$ cat config.mk
export PLATFORM = asap7
export DESIGN_NAME = ahb_cfg_regs
export DESIGN_NICKNAME = d
export VERILOG_FILES = /design/src/rtl/ahb_pkg.sv /design/src/rtl/ahb_byte_strobe.sv /design/src/rtl/ahb_cfg_regs.sv
export SDC_FILE = /design/constraint.sdc
export NUM_CORES = 1
export LEC_CHECK = 0
export BUFFER_PORTS_ARGS = -buffer_cell BUFx2_ASAP7_75t_R
export CORE_MARGIN = 1
export CORE_UTILIZATION = 31
export CORNER = WC
export CTS_CLUSTER_SIZE = 40
export DETAILED_ROUTE_END_ITERATION = 12
export PLACE_DENSITY_LB_ADDON = 0.2
export SETUP_SLACK_MARGIN = 5.0
export SLEW_MARGIN = 30
export SYNTH_ARGS = -nofsm -noshare
export SYNTH_HDL_FRONTEND = slang
export SYNTH_HIERARCHICAL = 1
export SYNTH_MINIMUM_KEEP_SIZE = 0
export SYNTH_SLANG_ARGS = --single-unit
$ cat constraint.sdc
# times in ps, capacitances in fF
create_clock -name clk -period 760 [get_ports clk]
set_clock_uncertainty 5 [all_clocks]
set_input_delay 38 -clock clk [delete_from_list [all_inputs] [get_ports clk]]
set_output_delay 38 -clock clk [all_outputs]
set_load 1 [all_outputs]
$ cat src/rtl/ahb_pkg.sv
// Shared AHB-Lite types and constants for the configuration-register responder.
// Also holds the byte-lane merge helper used by the register bank and read forwarding.
package ahb_pkg;

  typedef enum logic [1:0] {
    HTRANS_IDLE   = 2'b00,
    HTRANS_BUSY   = 2'b01,
    HTRANS_NONSEQ = 2'b10,
    HTRANS_SEQ    = 2'b11
  } htrans_e;

  localparam logic [2:0] HSIZE_BYTE  = 3'b000;
  localparam logic [2:0] HSIZE_HALF  = 3'b001;
  localparam logic [2:0] HSIZE_WORD  = 3'b010;
  localparam logic [2:0] HSIZE_DWORD = 3'b011;

  localparam logic HRESP_OKAY  = 1'b0;
  localparam logic HRESP_ERROR = 1'b1;

  typedef enum logic [1:0] {
    ST_IDLE  = 2'b00,
    ST_RWAIT = 2'b01,
    ST_ERR1  = 2'b10,
    ST_ERR2  = 2'b11
  } rsp_state_e;

  function automatic logic [63:0] byte_merge(input logic [63:0] old_v,
                                             input logic [63:0] new_v,
                                             input logic [7:0]  strb);
    logic [63:0] res;
    for (int b = 0; b < 8; b++) begin
      res[b*8 +: 8] = strb[b] ? new_v[b*8 +: 8] : old_v[b*8 +: 8];
    end
    return res;
  endfunction

endpackage

$ cat src/rtl/ahb_byte_strobe.sv
// Maps HSIZE and the low address bits to an 8-lane write strobe plus an alignment flag.
module ahb_byte_strobe
  import ahb_pkg::*;
(
  input  logic [2:0] size,
  input  logic [2:0] offs,
  output logic [7:0] strb,
  output logic       aligned
);

  logic [7:0] mask_s;
  logic [2:0] amask_s;
  logic       size_ok_s;

  // Lane mask and alignment mask per transfer size; sizes above a doubleword have none
  always_comb begin
    mask_s    = 8'h00;
    amask_s   = 3'b000;
    size_ok_s = 1'b1;
    case (size)
      HSIZE_BYTE:  begin mask_s = 8'h01; amask_s = 3'b000; end
      HSIZE_HALF:  begin mask_s = 8'h03; amask_s = 3'b001; end
      HSIZE_WORD:  begin mask_s = 8'h0F; amask_s = 3'b011; end
      HSIZE_DWORD: begin mask_s = 8'hFF; amask_s = 3'b111; end
      default:     begin mask_s = 8'h00; amask_s = 3'b000; size_ok_s = 1'b0; end
    endcase
  end

  assign strb    = mask_s << offs;
  assign aligned = size_ok_s && ((offs & amask_s) == 3'b000);

endmodule

$ cat src/rtl/ahb_cfg_regs.sv
// AHB-Lite responder holding NUM_REGS-1 RW config registers plus one read-only status word.
// Optional write lock via reg0 bit 0 when AHB_CFG_LOCK_EN is defined.
module ahb_cfg_regs
  import ahb_pkg::*;
#(
  parameter int          AWIDTH    = 32,
  parameter int          DWIDTH    = 64,
  parameter int          NUM_REGS  = 8,
  parameter int          WIN_BITS  = 12,
  parameter int          RD_WAIT   = 1,
  parameter logic [63:0] RESET_VAL = 64'h0
) (
  input  logic                           clk,
  input  logic                           rst_n,
  input  logic                           sel,
  input  logic [AWIDTH-1:0]              addr,
  input  logic                           write,
  input  logic [2:0]                     size,
  input  logic [1:0]                     trans,
  input  logic                           ready,
  input  logic [DWIDTH-1:0]              wdata,
  output logic                           ready_out,
  output logic                           resp,
  output logic [DWIDTH-1:0]              rdata,
  output logic [(NUM_REGS-1)*DWIDTH-1:0] cfg_o,
  input  logic [DWIDTH-1:0]              sts_i
);

  localparam int IDXW = WIN_BITS - 3;

  rsp_state_e        state_r, nxt_state_s;
  logic              ready_r, nxt_ready_s;
  logic              resp_r, nxt_resp_s;
  logic [DWIDTH-1:0] rdata_r, nxt_rdata_s;
  logic [2:0]        cnt_r, nxt_cnt_s;
  logic [IDXW-1:0]   rd_idx_r, nxt_rd_idx_s;
  logic              wr_pend_r, nxt_wr_pend_s;
  logic [IDXW-1:0]   wr_idx_r, nxt_wr_idx_s;
  logic [7:0]        wr_strb_r, nxt_wr_strb_s;
  logic [DWIDTH-1:0] regs_r [NUM_REGS-1];

  logic              acc_s, err_s, lock_err_s, aligned_s;
  logic [7:0]        strb_s;
  logic [IDXW-1:0]   idx_s, rd_idx_s;
  logic [DWIDTH-1:0] rd_val_s;
  logic              unused_s;

  assign unused_s = ^addr[AWIDTH-1:WIN_BITS];
  assign idx_s    = addr[WIN_BITS-1:3];
  assign acc_s    = sel && ready && ready_r &&
                    ((trans == HTRANS_NONSEQ) || (trans == HTRANS_SEQ));

  ahb_byte_strobe u_strobe (
    .size    (size),
    .offs    (addr[2:0]),
    .strb    (strb_s),
    .aligned (aligned_s)
  );

`ifdef AHB_CFG_LOCK_EN
  logic lock_s;
  // Lock bit is forwarded from a reg0 write still in its data phase
  assign lock_s = (wr_pend_r && (wr_idx_r == {IDXW{1'b0}}) && wr_strb_r[0]) ? wdata[0]
                                                                            : regs_r[0][0];
  assign lock_err_s = write && lock_s && (idx_s != {IDXW{1'b0}}) &&
                      (idx_s < IDXW'(NUM_REGS - 1));
`else
  assign lock_err_s = 1'b0;
`endif

  assign err_s = (idx_s >= IDXW'(NUM_REGS)) || (size > HSIZE_DWORD) || !aligned_s ||
                 (write && (idx_s == IDXW'(NUM_REGS - 1))) || lock_err_s;

  assign rd_idx_s = (state_r == ST_RWAIT) ? rd_idx_r : idx_s;

  // Read mux with forwarding of an overlapping write data phase
  always_comb begin
    rd_val_s = {DWIDTH{1'b0}};
    for (int i = 0; i < NUM_REGS - 1; i++) begin
      rd_val_s = (rd_idx_s == IDXW'(i)) ? regs_r[i] : rd_val_s;
    end
    rd_val_s = (rd_idx_s == IDXW'(NUM_REGS - 1)) ? sts_i : rd_val_s;
    rd_val_s = (wr_pend_r && (wr_idx_r == rd_idx_s)) ? byte_merge(rd_val_s, wdata, wr_strb_r)
                                                     : rd_val_s;
  end

  // Responder FSM next state and next registered bus outputs
  always_comb begin
    nxt_state_s   = state_r;
    nxt_ready_s   = 1'b1;
    nxt_resp_s    = HRESP_OKAY;
    nxt_rdata_s   = {DWIDTH{1'b0}};
    nxt_cnt_s     = cnt_r;
    nxt_rd_idx_s  = rd_idx_r;
    nxt_wr_pend_s = 1'b0;
    nxt_wr_idx_s  = wr_idx_r;
    nxt_wr_strb_s = wr_strb_r;
    case (state_r)
      ST_RWAIT: begin
        if (cnt_r <= 3'd1) begin
          nxt_state_s = ST_IDLE;
          nxt_rdata_s = rd_val_s;
          nxt_cnt_s   = 3'd0;
        end else begin
          nxt_ready_s = 1'b0;
          nxt_cnt_s   = cnt_r - 3'd1;
        end
      end
      ST_ERR1: begin
        nxt_state_s = ST_ERR2;
        nxt_resp_s  = HRESP_ERROR;
      end
      ST_IDLE, ST_ERR2: begin
        nxt_state_s = ST_IDLE;
        if (acc_s) begin
          if (err_s) begin
            nxt_state_s = ST_ERR1;
            nxt_ready_s = 1'b0;
            nxt_resp_s  = HRESP_ERROR;
          end else if (write) begin
            nxt_wr_pend_s = 1'b1;
            nxt_wr_idx_s  = idx_s;
            nxt_wr_strb_s = strb_s;
          end else if (RD_WAIT == 0) begin
            nxt_rdata_s = rd_val_s;
          end else begin
            nxt_state_s  = ST_RWAIT;
            nxt_cnt_s    = 3'(RD_WAIT);
            nxt_rd_idx_s = idx_s;
            nxt_ready_s  = 1'b0;
          end
        end else begin
          nxt_state_s = ST_IDLE;
        end
      end
      default: nxt_state_s = ST_IDLE;
    endcase
  end

  // FSM state and registered bus outputs
  always_ff @(posedge clk or negedge rst_n) begin
    if (!rst_n) begin
      state_r   <= ST_IDLE;
      ready_r   <= 1'b1;
      resp_r    <= HRESP_OKAY;
      rdata_r   <= {DWIDTH{1'b0}};
      cnt_r     <= 3'd0;
      rd_idx_r  <= {IDXW{1'b0}};
      wr_pend_r <= 1'b0;
      wr_idx_r  <= {IDXW{1'b0}};
      wr_strb_r <= 8'h00;
    end else begin
      state_r   <= nxt_state_s;
      ready_r   <= nxt_ready_s;
      resp_r    <= nxt_resp_s;
      rdata_r   <= nxt_rdata_s;
      cnt_r     <= nxt_cnt_s;
      rd_idx_r  <= nxt_rd_idx_s;
      wr_pend_r <= nxt_wr_pend_s;
      wr_idx_r  <= nxt_wr_idx_s;
      wr_strb_r <= nxt_wr_strb_s;
    end
  end

  // Register bank commits on the edge that completes a write data phase
  always_ff @(posedge clk or negedge rst_n) begin
    if (!rst_n) begin
      for (int i = 0; i < NUM_REGS - 1; i++) regs_r[i] <= RESET_VAL;
    end else begin
      for (int i = 0; i < NUM_REGS - 1; i++) begin
        if (wr_pend_r && (wr_idx_r == IDXW'(i))) begin
          regs_r[i] <= byte_merge(regs_r[i], wdata, wr_strb_r);
        end
      end
    end
  end

  for (genvar g = 0; g < NUM_REGS - 1; g++) begin : g_cfg
    assign cfg_o[g*DWIDTH +: DWIDTH] = regs_r[g];
  end

  assign ready_out = ready_r;
  assign resp      = resp_r;
  assign rdata     = rdata_r;

endmodule

== After elaboration in Yosys (flattened, before gate mapping) ==
Cells that the tools add are included.

* Register bits: 546
* Latch bits: 0
* RAM bits: 0
* Bits in read-only memories: 0
* Input bits: 170
* Output and inout port bits: 514
* Memories kept: 0

* Add/sub/neg operators: 1
* $mul: 0
* Div/mod/pow operators: 0
* Magnitude comparators: 3
* Equality and inequality tests: 27
* Shift-type cells: 1
* Muxes and demuxes: 43
* Bitwise logic cells: 3
* Reductions and logical operators: 85

{| class="wikitable"
|+ Operators by type and width
! operator !! number
|-
| 2-to-1 mux 64 bit || 11
|-
| AND reduction 2 bit || 56
|-
| equality test 9 x 3 -> 1 bit (second input constant) || 8
|-
| 2-to-1 mux 8 bit || 8
|-
| equality test 9 x 2 -> 1 bit (second input constant) || 4
|-
| case mux 8 bit (4 select lines) || 1
|-
| equality test 9 x 1 -> 1 bit (second input constant) || 2
|-
| zero test 9 bit || 2
|-
| logical AND 1 bit || 13
|-
| 2-to-1 mux 3 bit || 4
|-
| AND reduction 4 bit || 3
|-
| 2-to-1 mux 1 bit || 10
|-
| equality test 9 bit || 1
|-
| >= comparator 9 x 4 -> 1 bit (second input constant) || 1
|-
| 2-to-1 mux 9 bit || 1
|-
| case mux 3 bit (3 select lines) || 1
|-
| equality test 2 bit (second input constant) || 4
|-
| left shift 8 x 3 -> 8 bit || 1
|-
| equality test 3 x 2 -> 1 bit (second input constant) || 2
|-
| zero test 3 bit || 2
|-
| 2-to-1 mux 2 bit || 3
|-
| != test 2 bit (second input constant) || 3
|-
| case mux 2 bit (3 select lines) || 1
|-
| case mux 3 bit (2 select lines) || 1
|-
| 15 further kinds || 20
|}

== Longest topological paths before layout ==
Gate-level depths: netlist of the first run.

* Word-level depth: 15
* Mapped depth: 14
* Mapped depth without buffers: 11

== By module ==
The synthesis of the first run kept the hierarchy.

{| class="wikitable"
|+ By module, submodules not included
! module !! instances !! cells an instance !! area each (um2) !! seq. area each (um2)
|-
| ahb_cfg_regs || 1 || 2985 || 410.835 || 206.978
|-
| ahb_byte_strobe || 1 || 38 || 3.849 || 0.000
|}

== Least setup slack after synthesis of the first run ==
OpenSTA, ideal clock, no wires.

* Kind: register to register
* From: reg state_r[1]
* To: reg rdata_r[53], in the netlist rdata[53]
* Library setup time: 32.4 ps
* Arrival time: 627.7 ps
* Required time: 722.6 ps
* Setup slack: 94.9 ps
* Stages on the path, launching flop included: 14
* Clock period less this slack: 665.1 ps
* Cell sequence: DFFASRHQNx1 > BUFx12f > INVx4 > OR5x1 > AO221x1 > BUFx6f > OR4x2 > BUFx6f > OA211x2 > OA211x2 > AOI21x1 > OR3x1 > OA211x2 > BUFx6f

* Longest elaborated chain between the ends: 15
* Elaborated cells on any way between the ends: 24

{| class="wikitable"
|+ RTL lines
! what !! line !! text
|-
| from (decl) || ahb_cfg_regs.sv:31 || <nowiki>rsp_state_e state_r, nxt_state_s;</nowiki>
|-
| from (signal assigned) || ahb_cfg_regs.sv:153 || <nowiki>state_r <= nxt_state_s;</nowiki>
|-
| equality test 2 x 1 -> 1 bit (*) || ahb_cfg_regs.sv:74, ahb_cfg_regs.sv:98 ||
|-
| 2-to-1 mux 9 bit || ahb_cfg_regs.sv:74 || <nowiki>assign rd_idx_s = (state_r == ST_RWAIT) ? rd_idx_r : idx_s;</nowiki>
|-
| zero test 9 bit || ahb_cfg_regs.sv:80 || <nowiki>rd_val_s = (rd_idx_s == IDXW'(i)) ? regs_r[i] : rd_val_s;</nowiki>
|-
| 2-to-1 mux 64 bit (7 in series) || ahb_cfg_regs.sv:80 ||
|-
| 2-to-1 mux 64 bit || ahb_cfg_regs.sv:82 || <nowiki>rd_val_s = (rd_idx_s == IDXW'(NUM_REGS - 1)) ? sts_i : rd_val_s;</nowiki>
|-
| 2-to-1 mux 8 bit || ahb_pkg.sv:32 || <nowiki>res[b*8 +: 8] = strb[b] ? new_v[b*8 +: 8] : old_v[b*8 +: 8];</nowiki>
|-
| 2-to-1 mux 64 bit || ahb_cfg_regs.sv:83 || <nowiki>rd_val_s = (wr_pend_r && (wr_idx_r == rd_idx_s)) ? byte_merge(rd_val_s, wdata, wr_strb_r)</nowiki>
|-
| 2-to-1 mux 64 bit || ahb_cfg_regs.sv:100 || <nowiki>if (cnt_r <= 3'd1) begin</nowiki>
|-
| 2-to-1 mux 64 bit (*) || ahb_cfg_regs.sv:98 || <nowiki>case (state_r)</nowiki>
|-
| via nxt_rdata_s[53] || ahb_cfg_regs.sv:34 || <nowiki>logic [DWIDTH-1:0] rdata_r, nxt_rdata_s;</nowiki>
|-
| to (signal assigned) || ahb_cfg_regs.sv:146 || <nowiki>rdata_r <= {DWIDTH{1'b0}};</nowiki>
|-
| to (signal assigned) || ahb_cfg_regs.sv:156 || <nowiki>rdata_r <= nxt_rdata_s;</nowiki>
|-
| to (decl) || ahb_cfg_regs.sv:34 ||
|}

The timed path passes the listed nets; every way through them passes the cells marked *.
A chain may end at the register's enable or synchronous reset.

== Final worst setup path of the first run ==
* From: reg state_r[0]
* To: reg rdata_r[10], in the netlist rdata[10]

* Longest elaborated chain between the ends: 15
* Elaborated cells on any way between the ends: 24

{| class="wikitable"
|+ RTL lines
! what !! line
|-
| equality test 2 x 1 -> 1 bit (*) || ahb_cfg_regs.sv:74, ahb_cfg_regs.sv:98
|-
| 2-to-1 mux 9 bit || ahb_cfg_regs.sv:74
|-
| zero test 9 bit || ahb_cfg_regs.sv:80
|-
| 2-to-1 mux 64 bit (7 in series) || ahb_cfg_regs.sv:80
|-
| 2-to-1 mux 64 bit || ahb_cfg_regs.sv:82
|-
| 2-to-1 mux 8 bit || ahb_pkg.sv:32
|-
| 2-to-1 mux 64 bit || ahb_cfg_regs.sv:83
|-
| 2-to-1 mux 64 bit || ahb_cfg_regs.sv:100
|-
| 2-to-1 mux 64 bit (*) || ahb_cfg_regs.sv:98
|}

Mark *: on every way between the ends. The rest lies on a longest branch, timed or not.

==> flow_metrics.py, run 1 <==
metrics = {
    "finish": {
        "nFillCells": 7244,
        "nets": 4748,
        "antenna_cells": 0,
        "area.growth.synth_to_final_pct": 29.77,
        "drive_above_1_share": 0.3414,
    },
    "timing": {
        "fin_ws_ps": 19.29,
        "tns_ps": 0,
        "setup_violations": 0,
        "final.min_clock_period_ps": 740.7,
        "worstMarginPinSlew_ps": 226.5,
        "finalHoldViolations": 0,
        "slew_viol_final": 0,
        "final.period_utilization": 0.9746,
        "fmax_mhz": 1350,
        "rsz0062_at_grt": "false",
        "max_slew_margin": 0.2923,
    },
    "logic_synthesis": {
        "synthTopCellsByArea": "DFFASRHQNx1 50%, NOR2x1 11%, AO21x1 11%",
        "synth.top_cell.area_share": 0.4991,
        "synth_seq_cells": 546,
        "postSynthAreaPerCell_um2": 0.1372,
        "synth_cell_types": 41,
        "synthCells": 3023,
        "synth_commonest_cells": "549 x INVx1, 546 x DFFASRHQNx1, 522 x NOR2x1, 520 x AO21x1, 157 x OA211x2",
        "synthArstFlopShare": 1.000,
        "synth.most_common_cell": "INVx1",
        "synth_flop_cell": "DFFASRHQNx1",
        "ys_seq_area_frac": 0.4991,
        "synth_warnings": 33,
        "synthesis.area_um2": 414.7,
        "yosys.area.top_type": "DFFASRHQNx1",
    },
    "drt": {
        "totalWireLength_um": 15460,
        "wl_per_cell_um": 3.131,
        "first_iter_violations": 922,
        "dr.pass1.iters": 4,
        "vias_per_cell": 7.192,
        "drc": 0,
        "dr_total_vias": 35520,
        "drtAntennaViolNets": 0,
    },
    "setup_path": {
        "crit_family": "simple AND/OR/NAND/NOR gates",
        "critPathBufInv": 2,
        "regToRegEndpoint": "rdata[10]",
        "crit_arrival_ps": 842,
        "crit_fanout": 17,
        "slowest_stage": "DFFASRHQNx1",
        "rrSetupSlack_ps": 19,
        "crit_required_ps": 861,
        "reg2reg_from": "state_r[0]",
        "critPathCapture": "rdata[10]",
        "end_kind": "register",
        "crit_path_start_kind": "register",
        "r2r_cells": 10,
        "crit_chain": "INVx4 -> NAND2x2 -> AO21x1 -> XNOR2x2 -> OR5x1 -> OR4x1 -> BUFx2 -> OR2x2 -> NAND2x1 -> OA211x2",
        "critPathKind": "register to register",
        "crit_start": "state_r[0]",
        "max_stage_delay_ps": 120,
        "cp_num_cells": 10,
    },
    "cts": {
        "clk_path_buf_depth": 3,
        "clkSinkCount": 546,
        "clkSlewWorstSetupHoldPaths_ps": 24,
        "cts_tree": "built",
        "cts_root_buf": "BUFx8",
        "htree_num_levels": 2,
        "cts-buffers-inserted": 36,
        "clk_latency_ps": 141,
    },
    "placement": {
        "io_buffer_count": 662,
        "dp_worst_setup_slack_ps": 5.842,
        "hpwl_um": 11440,
        "gp_congestion": 0.5786,
    },
    "power": {
        "powerDensity_nw_per_um2": 2134,
        "irDropWorstVdd_mv": 1.935,
        "power_leakage_nw": 7105,
    },
    "global_routing": {
        "grt_pass1_vias": 30710,
        "track_usage": 0.1201,
        "overflow": 0,
        "grt_pass1_wl_um": 21180,
        "grt_max_degree": 68,
    },
    "die": {
        "fp.dieW_um": 38.57,
        "design.core.area_um2": 1331,
        "rows": 135,
        "die_area_um2": 1488,
        "pin_count": 684,
        "start_util": 0.3117,
        "chipHeight_um": 38.57,
    },
    "hold_path": {
        "hp-class": "input pin to register",
        "min-delay-start": "size[0]",
    },
    "run_status": {
        "status": "complete, no violations",
    },
    "run": {
        "cap_viol_max_count": 0,
    },
}
[power breakdown]
| part | switching (W) | internal (W) |
|---|---|---|
| Combinational | 0.000132 | 0.0000827 |
| Clock | 0.000249 | 0.000302 |
| Sequential | 0.00000353 | 0.000372 |
| Total | 0.000384 | 0.000757 |
[logic make-up (layout without fill, tap and decap cells)]
| family | after synthesis | after routing | share of synthesized area |
|---|---|---|---|
| DFF | 546 | 546 | 0.4991 |
| buffers and inverters | 767 | 1800 | 0.1030 |
| other | 1 | 546 | 0.0001055 |
| AOI/OAI and AO/OA | 907 | 907 | 0.2256 |
| xor gates and xnor gates | 7 | 7 | 0.002707 |
| and+or+nand+nor | 795 | 795 | 0.1695 |
[worst min path at each step]
stage	end	slack (ps)	cells after the start
after floorplan	ready_out	-10	0
after global routing	rdata[12]	0.5	4
after detailed placement	cfg_o[30]	63	1
after CTS	rdata[40]	0.05	5
final	wr_strb_r[7]	11	4
after global placement	cfg_o[30]	63	1
[cell type report]
type                            instances  area (µm²)  area share
Tie cell                              546       23.88     0.04438
Sequential cell                       546       207.0      0.3846
Clock buffer                           55       13.95     0.02593
Clock inverter                          6      0.6415    0.001192
Multi-Input combinational cell       1709       165.3      0.3072
Inverter                              552       24.25     0.04506
Timing Repair Buffer                 1187       93.28      0.1733
Tap cell                              338       9.856     0.01832
[tightest hold or removal path: cells and delay by family]
kind / cells / cell delay [ps]
simple gates: 1 / 30
buf+inv: 1 / 36
compound gates: 2 / 74
[routing by layer]
metal	routed length (µm)	track usage
M5	514	0.02291
M6	0	0
M2	6042	0.2906
M7	0	0
M4	1600	0.03541
M3	7305	0.2399
[placed cells by master (no fill, tap or decap), types with 35 or more instances in the layout]
| cell | instances |
|---|---|
| BUFx4f | 38 |
| BUFx16f | 35 |
| INVx1 | 549 |
| DFFASRHQNx1 | 546 |
| BUFx3 | 45 |
| TIEHIx1 | 546 |
| OA21x2 | 62 |
| OR3x1 | 151 |
| AOI21x1 | 40 |
| NOR2x1 | 517 |
| AO21x1 | 520 |
| BUFx2 | 1061 |
| AO22x1 | 37 |
| OA211x2 | 157 |
[through the flow]
stage	instances	instance area [µm²]	total power, W	hold WS [ps]	util
detailed placement	4520	495.0	0.0005744	63.16	0.3721
finish	4939	538.1	0.001148	10.88	0.4044
global route	4939	538.1	0.001187	0.4549	0.4044
CTS	4913	534.1	0.001144	0.05392	0.4014
global placement	4454	487.5	0.0005726	62.99	0.3664
floorplan	3568	438.5	0.0005144	-9.842	-
[repair_timing]
| action | in CTS | in global routing |
|---|---|---|
| setup buffers | 0 | 3 |
| pin swaps | 0 | 1 |
| hold buffers | 332 | 3 |
| setup endpoints to repair | 10 | 36 |
| hold endpoints to repair | 582 | 11 |
[state kept, by name, indices dropped and copies added, names as in the netlist]
| name | flops |
|---|---|
| cfg_o | 448 |
| wr_idx_r | 9 |
| wr_pend_r | 1 |
| rd_idx_r | 9 |
| cnt_r | 3 |
| ready_out | 1 |
| resp | 1 |
| wr_strb_r | 8 |
| state_r | 2 |
| rdata | 64 |
(Power assumes the default switching activity.)
==> inputs of run 2 (changes only) <==
--- a/config.mk
+++ b/config.mk
@@ -11,7 +11,7 @@
 export CORNER = WC
 export CTS_CLUSTER_SIZE = 40
 export DETAILED_ROUTE_END_ITERATION = 12
-export PLACE_DENSITY_LB_ADDON = 0.2
+export PLACE_DENSITY_LB_ADDON = 0.05
 export SETUP_SLACK_MARGIN = 5.0
 export SLEW_MARGIN = 30
 export SYNTH_ARGS = -nofsm -noshare
==> flow_metrics.py, run 2 (synthesis results as in run 1) <==
metrics = {
    "finish": {
        "antenna_cells": 0,
        "fin_util": 0.4030,
        "drive_above_1_share": 0.3400,
        "nets": 4739,
        "final_area_um2": 536.3,
        "final_common_cell": "BUFx2",
        "area.growth.synth_to_final_pct": 29.32,
        "nFillCells": 7387,
        "final_cell_mix": "1062 x BUFx2, 549 x INVx1, 546 x DFFASRHQNx1, 546 x TIEHIx1, 520 x AO21x1",
        "largest_register_ffs": 448,
    },
    "run": {
        "cap_viol_max_count": 0,
    },
    "setup_path": {
        "crit_required_ps": 854,
        "crit_family": "compound AO/OA/AOI/OAI gates",
        "end_kind": "register",
        "max_stage_delay_ps": 123,
        "crit_chain": "INVx4 -> NAND2x2 -> AO221x2 -> BUFx3 -> OR4x1 -> BUFx6f -> OA21x2 -> AO22x1 -> OAI21x1 -> OA21x2",
        "crit_path_start_kind": "register",
        "crit_arrival_ps": 833,
        "critPathBufInv": 3,
        "path_common_cell": "OA21x2",
        "critPathKind": "register to register",
        "slowest_stage": "DFFASRHQNx1",
        "crit_fanout": 16,
    },
    "cts": {
        "cts-buffers-inserted": 37,
        "clk_path_buf_depth": 3,
        "clk_latency_ps": 139,
        "htree_num_levels": 2,
        "cts_root_buf": "BUFx8",
        "clkSlewWorstSetupHoldPaths_ps": 23,
        "cts_tree": "built",
        "clkSinkCount": 546,
    },
    "global_routing": {
        "grt_max_degree": 86,
        "grt_pass1_vias": 30800,
        "track_usage": 0.1239,
        "overflow": 0,
        "grt_pass1_wl_um": 21740,
    },
    "die": {
        "die_area_um2": 1488,
        "rows": 135,
        "pin_count": 684,
        "design.core.area_um2": 1331,
        "fp.dieW_um": 38.57,
        "chipHeight_um": 38.57,
        "start_util": 0.3117,
    },
    "drt": {
        "dr.pass1.iters": 5,
        "first_iter_violations": 855,
        "drc": 0,
        "totalWireLength_um": 15970,
        "wl_per_cell_um": 3.238,
        "vias_per_cell": 7.231,
        "drtAntennaViolNets": 0,
        "dr_total_vias": 35660,
    },
    "timing": {
        "slew_viol_final": 0,
        "tns_ps": 0,
        "final.period_utilization": 0.9717,
        "max_slew_margin": 0.3364,
        "worstMarginPinSlew_ps": 212.3,
        "setup_violations": 0,
        "fin_ws_ps": 21.49,
        "final.min_clock_period_ps": 738.5,
        "rsz0062_at_grt": "true",
        "holdWs_ps": 12.28,
        "fmax_mhz": 1354,
        "finalHoldViolations": 0,
    },
    "placement": {
        "hpwl_um": 11650,
        "io_buffer_count": 662,
        "dp_worst_setup_slack_ps": 21.39,
        "gp_congestion": 0.5834,
        "place_area_um2": 495.0,
    },
    "run_status": {
        "status": "complete, no violations",
    },
    "power": {
        "powerDensity_nw_per_um2": 2129,
        "power_leakage_nw": 7046,
        "irDropWorstVdd_mv": 1.796,
    },
    "hold_path": {
        "hp-class": "input pin to register",
    },
}
## run 2: cell count changes in the layout (fill, tap and decap cells not counted), moves of 4 or more
cell / before / now
BUFx6f: 26 / 36
BUFx4f: 38 / 21
BUFx10: 8 / 3
INVx4: 2 / 6
BUFx5: 10 / 6
INVx3: 2 / 8
## run 2: what timing repair did
item                                    CTS  global route
hold buffers                            332             0
endpoints found under the setup margin    0            40
setup buffers                             0             2
hold endpoints to repair                604             0
## run 2: routing by layer
layer  vias up  wire (µm)  global-route usage
M7           -          0                   0
M6           2          0                   0
M5           6        500             0.02369
M4         445       1454             0.03690
M3        2052       7457              0.2438
M2       20810       6559              0.3035
M1       12340          -                   -
## run 2: worst min-delay path, cell delays in order
cell and delay [ps]:
BUFx2 39, OR4x2 34, BUFx2 23, INVx1 10, OA21x2 34
## run 2: through the flow
| stage | power (W) | std cells |
|---|---|---|
| final | 0.001142 | 4932 |
| after floorplan | 0.0005144 | 3568 |
| after global placement | 0.0005808 | 4465 |
| after global routing | 0.001181 | 4932 |
| after CTS | 0.001145 | 4920 |
| after detailed placement | 0.0005821 | 4524 |
## run 2: final timing paths
kind | from | to | slack (ps) | cells after the start
worst max-delay path | state_r[0] | rdata[62] | 21 | 10
worst min-delay path | addr[0] | wr_strb_r[0] | 12 | 5
worst max register to register | state_r[0] | rdata[62] | 21 | 10
worst min register to register | cnt_r[2] | cnt_r[2] | 87 | 1
max in group asynchronous | rst_n | cfg_o[29] | 562 | 7
min in group asynchronous | rst_n | cfg_o[373] | 17 | 5
## run 2: report_power, final
part	internal (W)	switching, W	leakage (nW)
clock	0.000284	0.000257	296
combinational	0.0000805	0.000138	5750
sequential	0.000372	0.00000240	1000
total	0.000737	0.000397	7050
## run 2: cell type report
type / instances / area (µm²) / share of cell area
clock buffers: 49 / 12.92 / 0.02409
clock inverters: 15 / 1.254 / 0.002338
inverters: 552 / 24.25 / 0.04521
multi-input cells: 1709 / 165.2 / 0.3080
flip-flops and latches: 546 / 207.0 / 0.3860
well taps: 338 / 9.856 / 0.01838
tie cells: 546 / 23.88 / 0.04454
repair buffers: 1177 / 91.94 / 0.1715
==> inputs of run 3 (changes only) <==
==> constraint.sdc (replaced) <==
# times in ps, capacitances in fF
create_clock -name clk -period 760 [get_ports clk]
set_clock_uncertainty 5 [all_clocks]
set_input_delay 114 -clock clk [delete_from_list [all_inputs] [get_ports clk]]
set_output_delay 114 -clock clk [all_outputs]
set_load 1 [all_outputs]
==> flow_metrics.py, run 3 (synthesis results as in run 1) <==
metrics = {
    "die": {
        "chipHeight_um": 38.57,
        "pin_count": 684,
        "fp.dieW_um": 38.57,
        "start_util": 0.3117,
        "rows": 135,
        "design.core.area_um2": 1331,
        "die_area_um2": 1488,
    },
    "cts": {
        "clk_path_buf_depth": 3,
        "htree_num_levels": 2,
        "cts_root_buf": "BUFx8",
        "clkSinkCount": 546,
        "cts_tree": "built",
        "cts-buffers-inserted": 37,
        "clk_latency_ps": 142,
        "clkSlewWorstSetupHoldPaths_ps": 23,
    },
    "drt": {
        "dr.pass1.iters": 4,
        "vias_per_cell": 7.404,
        "m2_length_um": 6423,
        "totalWireLength_um": 15730,
        "drtAntennaViolNets": 0,
        "wl_per_cell_um": 3.412,
        "wl_m4_um": 1463,
        "dr_total_vias": 34140,
        "first_iter_violations": 886,
        "wl_m3_um": 7319,
        "drc": 0,
    },
    "run_status": {
        "status": "complete, no violations",
    },
    "timing": {
        "slew_viol_final": 0,
        "holdWs_ps": 15.09,
        "final.period_utilization": 0.9959,
        "fmax_mhz": 1321,
        "setup_violations": 0,
        "final.min_clock_period_ps": 756.9,
        "fin_ws_ps": 3.118,
        "worstMarginPinSlew_ps": 215.3,
        "max_slew_margin": 0.3270,
        "finalHoldViolations": 0,
        "rsz0062_at_grt": "true",
    },
    "finish": {
        "antenna_cells": 0,
        "area.growth.synth_to_final_pct": 23.93,
        "final_area_um2": 513.9,
        "final_common_cell": "BUFx2",
        "drive_above_1_share": 0.2904,
        "layoutNonFillerInstCount": 4611,
        "nets": 4417,
        "final_cell_mix": "729 x BUFx2, 549 x INVx1, 546 x DFFASRHQNx1, 546 x TIEHIx1, 520 x AO21x1",
        "largest_register_ffs": 448,
    },
    "power": {
        "irDropWorstVdd_mv": 1.672,
        "powerDensity_nw_per_um2": 2243,
        "power_leakage_nw": 6731,
    },
    "setup_path": {
        "crit_path_start_kind": "register",
        "crit_arrival_ps": 854,
        "crit_fanout": 10,
        "crit_required_ps": 857,
        "critPathKind": "register to register",
        "end_kind": "register",
    },
    "global_routing": {
        "grt_pass1_vias": 29120,
        "grt_pass1_wl_um": 21310,
        "grt_max_degree": 81,
        "overflow": 0,
        "track_usage": 0.1222,
    },
    "placement": {
        "hpwl_um": 11820,
        "place_inst": 4533,
        "io_buffer_count": 662,
        "gp_congestion": 0.5839,
        "place_area_um2": 496.4,
        "dp_worst_setup_slack_ps": 16.05,
    },
    "run": {
        "cap_viol_max_count": 0,
    },
    "hold_path": {
        "hp-class": "input pin to register",
    },
}
-- run 3: changes by cell type in the layout (fill, tap and decap cells not counted), moves of 2 or more --
cell    change
BUFx10      +2
INVx4       -4
BUFx6f      +3
BUFx3       +2
BUFx4f     +11
BUFx2     -333
BUFx5       -2
INVx3       -2
-- run 3: power breakdown --
group          switching (W)  internal, W
sequential        0.00000320     0.000372
combinational       0.000131    0.0000694
clock               0.000257     0.000312
total               0.000392     0.000754
-- run 3: repair_timing --
action                                  4_1_cts  5_1_grt
hold buffers                                  3        0
setup buffers                                 0        2
gates resized for setup                       0        4
hold endpoints to repair                     27        0
endpoints found under the setup margin        0       51
-- run 3: critical path, stage by stage, from the launching register on --
cell and delay [ps]:
DFFASRHQNx1 120, BUFx2 51, BUFx2 37, OR4x1 71, AND2x2 50, OR4x2 97
BUFx2 68, OA211x2 63, OA211x2 57, AOI21x1 19, OR3x1 25, OA211x2 41
-- run 3: layout make-up --
class                           instances  area [µm²]
Clock buffer                           55       14.32
Clock inverter                         10      0.9040
Fill cell                            7214       816.6
Inverter                              552       24.25
Multi-Input combinational cell       1709       165.2
Sequential cell                       546       207.0
Tap cell                              338       9.856
Tie cell                              546       23.88
Timing Repair Buffer                  855       68.57
-- run 3: path summary, 6_finish.rpt --
check / from / to / slack, ps / depth (start not counted)
setup / recovery: state_r[0] / rdata[38] / 3 / 11
setup reg to reg: state_r[0] / rdata[38] / 3 / 11
hold / removal: wdata[3] / cfg_o[67] / 15 / 2
max in group asynchronous: rst_n / cfg_o[420] / 496 / 5
min in group asynchronous: rst_n / cfg_o[437] / 18 / 3
hold reg to reg: cnt_r[2] / cnt_r[2] / 88 / 1
-- run 3: metal layers --
| layer | vias to the layer above | global-route usage | share of wire |
|---|---|---|---|
| M1 | 11700 | - | - |
| M2 | 19870 | 0.2982 | 0.41 |
| M3 | 2139 | 0.2399 | 0.47 |
| M4 | 426 | 0.03698 | 0.093 |
| M5 | 2 | 0.02496 | 0.033 |
| M6 | 0 | 0 | 0 |
| M7 | - | 0 | 0 |
-- run 3: metrics by stage --
stage / util / total power (W) / setup TNS (ps)
after floorplan: - / 0.0005144 / 0
after global placement: 0.3674 / 0.0005809 / 0
after detailed placement: 0.3731 / 0.0005819 / 0
after CTS: 0.3847 / 0.001153 / 0
after global routing: 0.3862 / 0.001193 / -69.27
final: 0.3862 / 0.001153 / 0
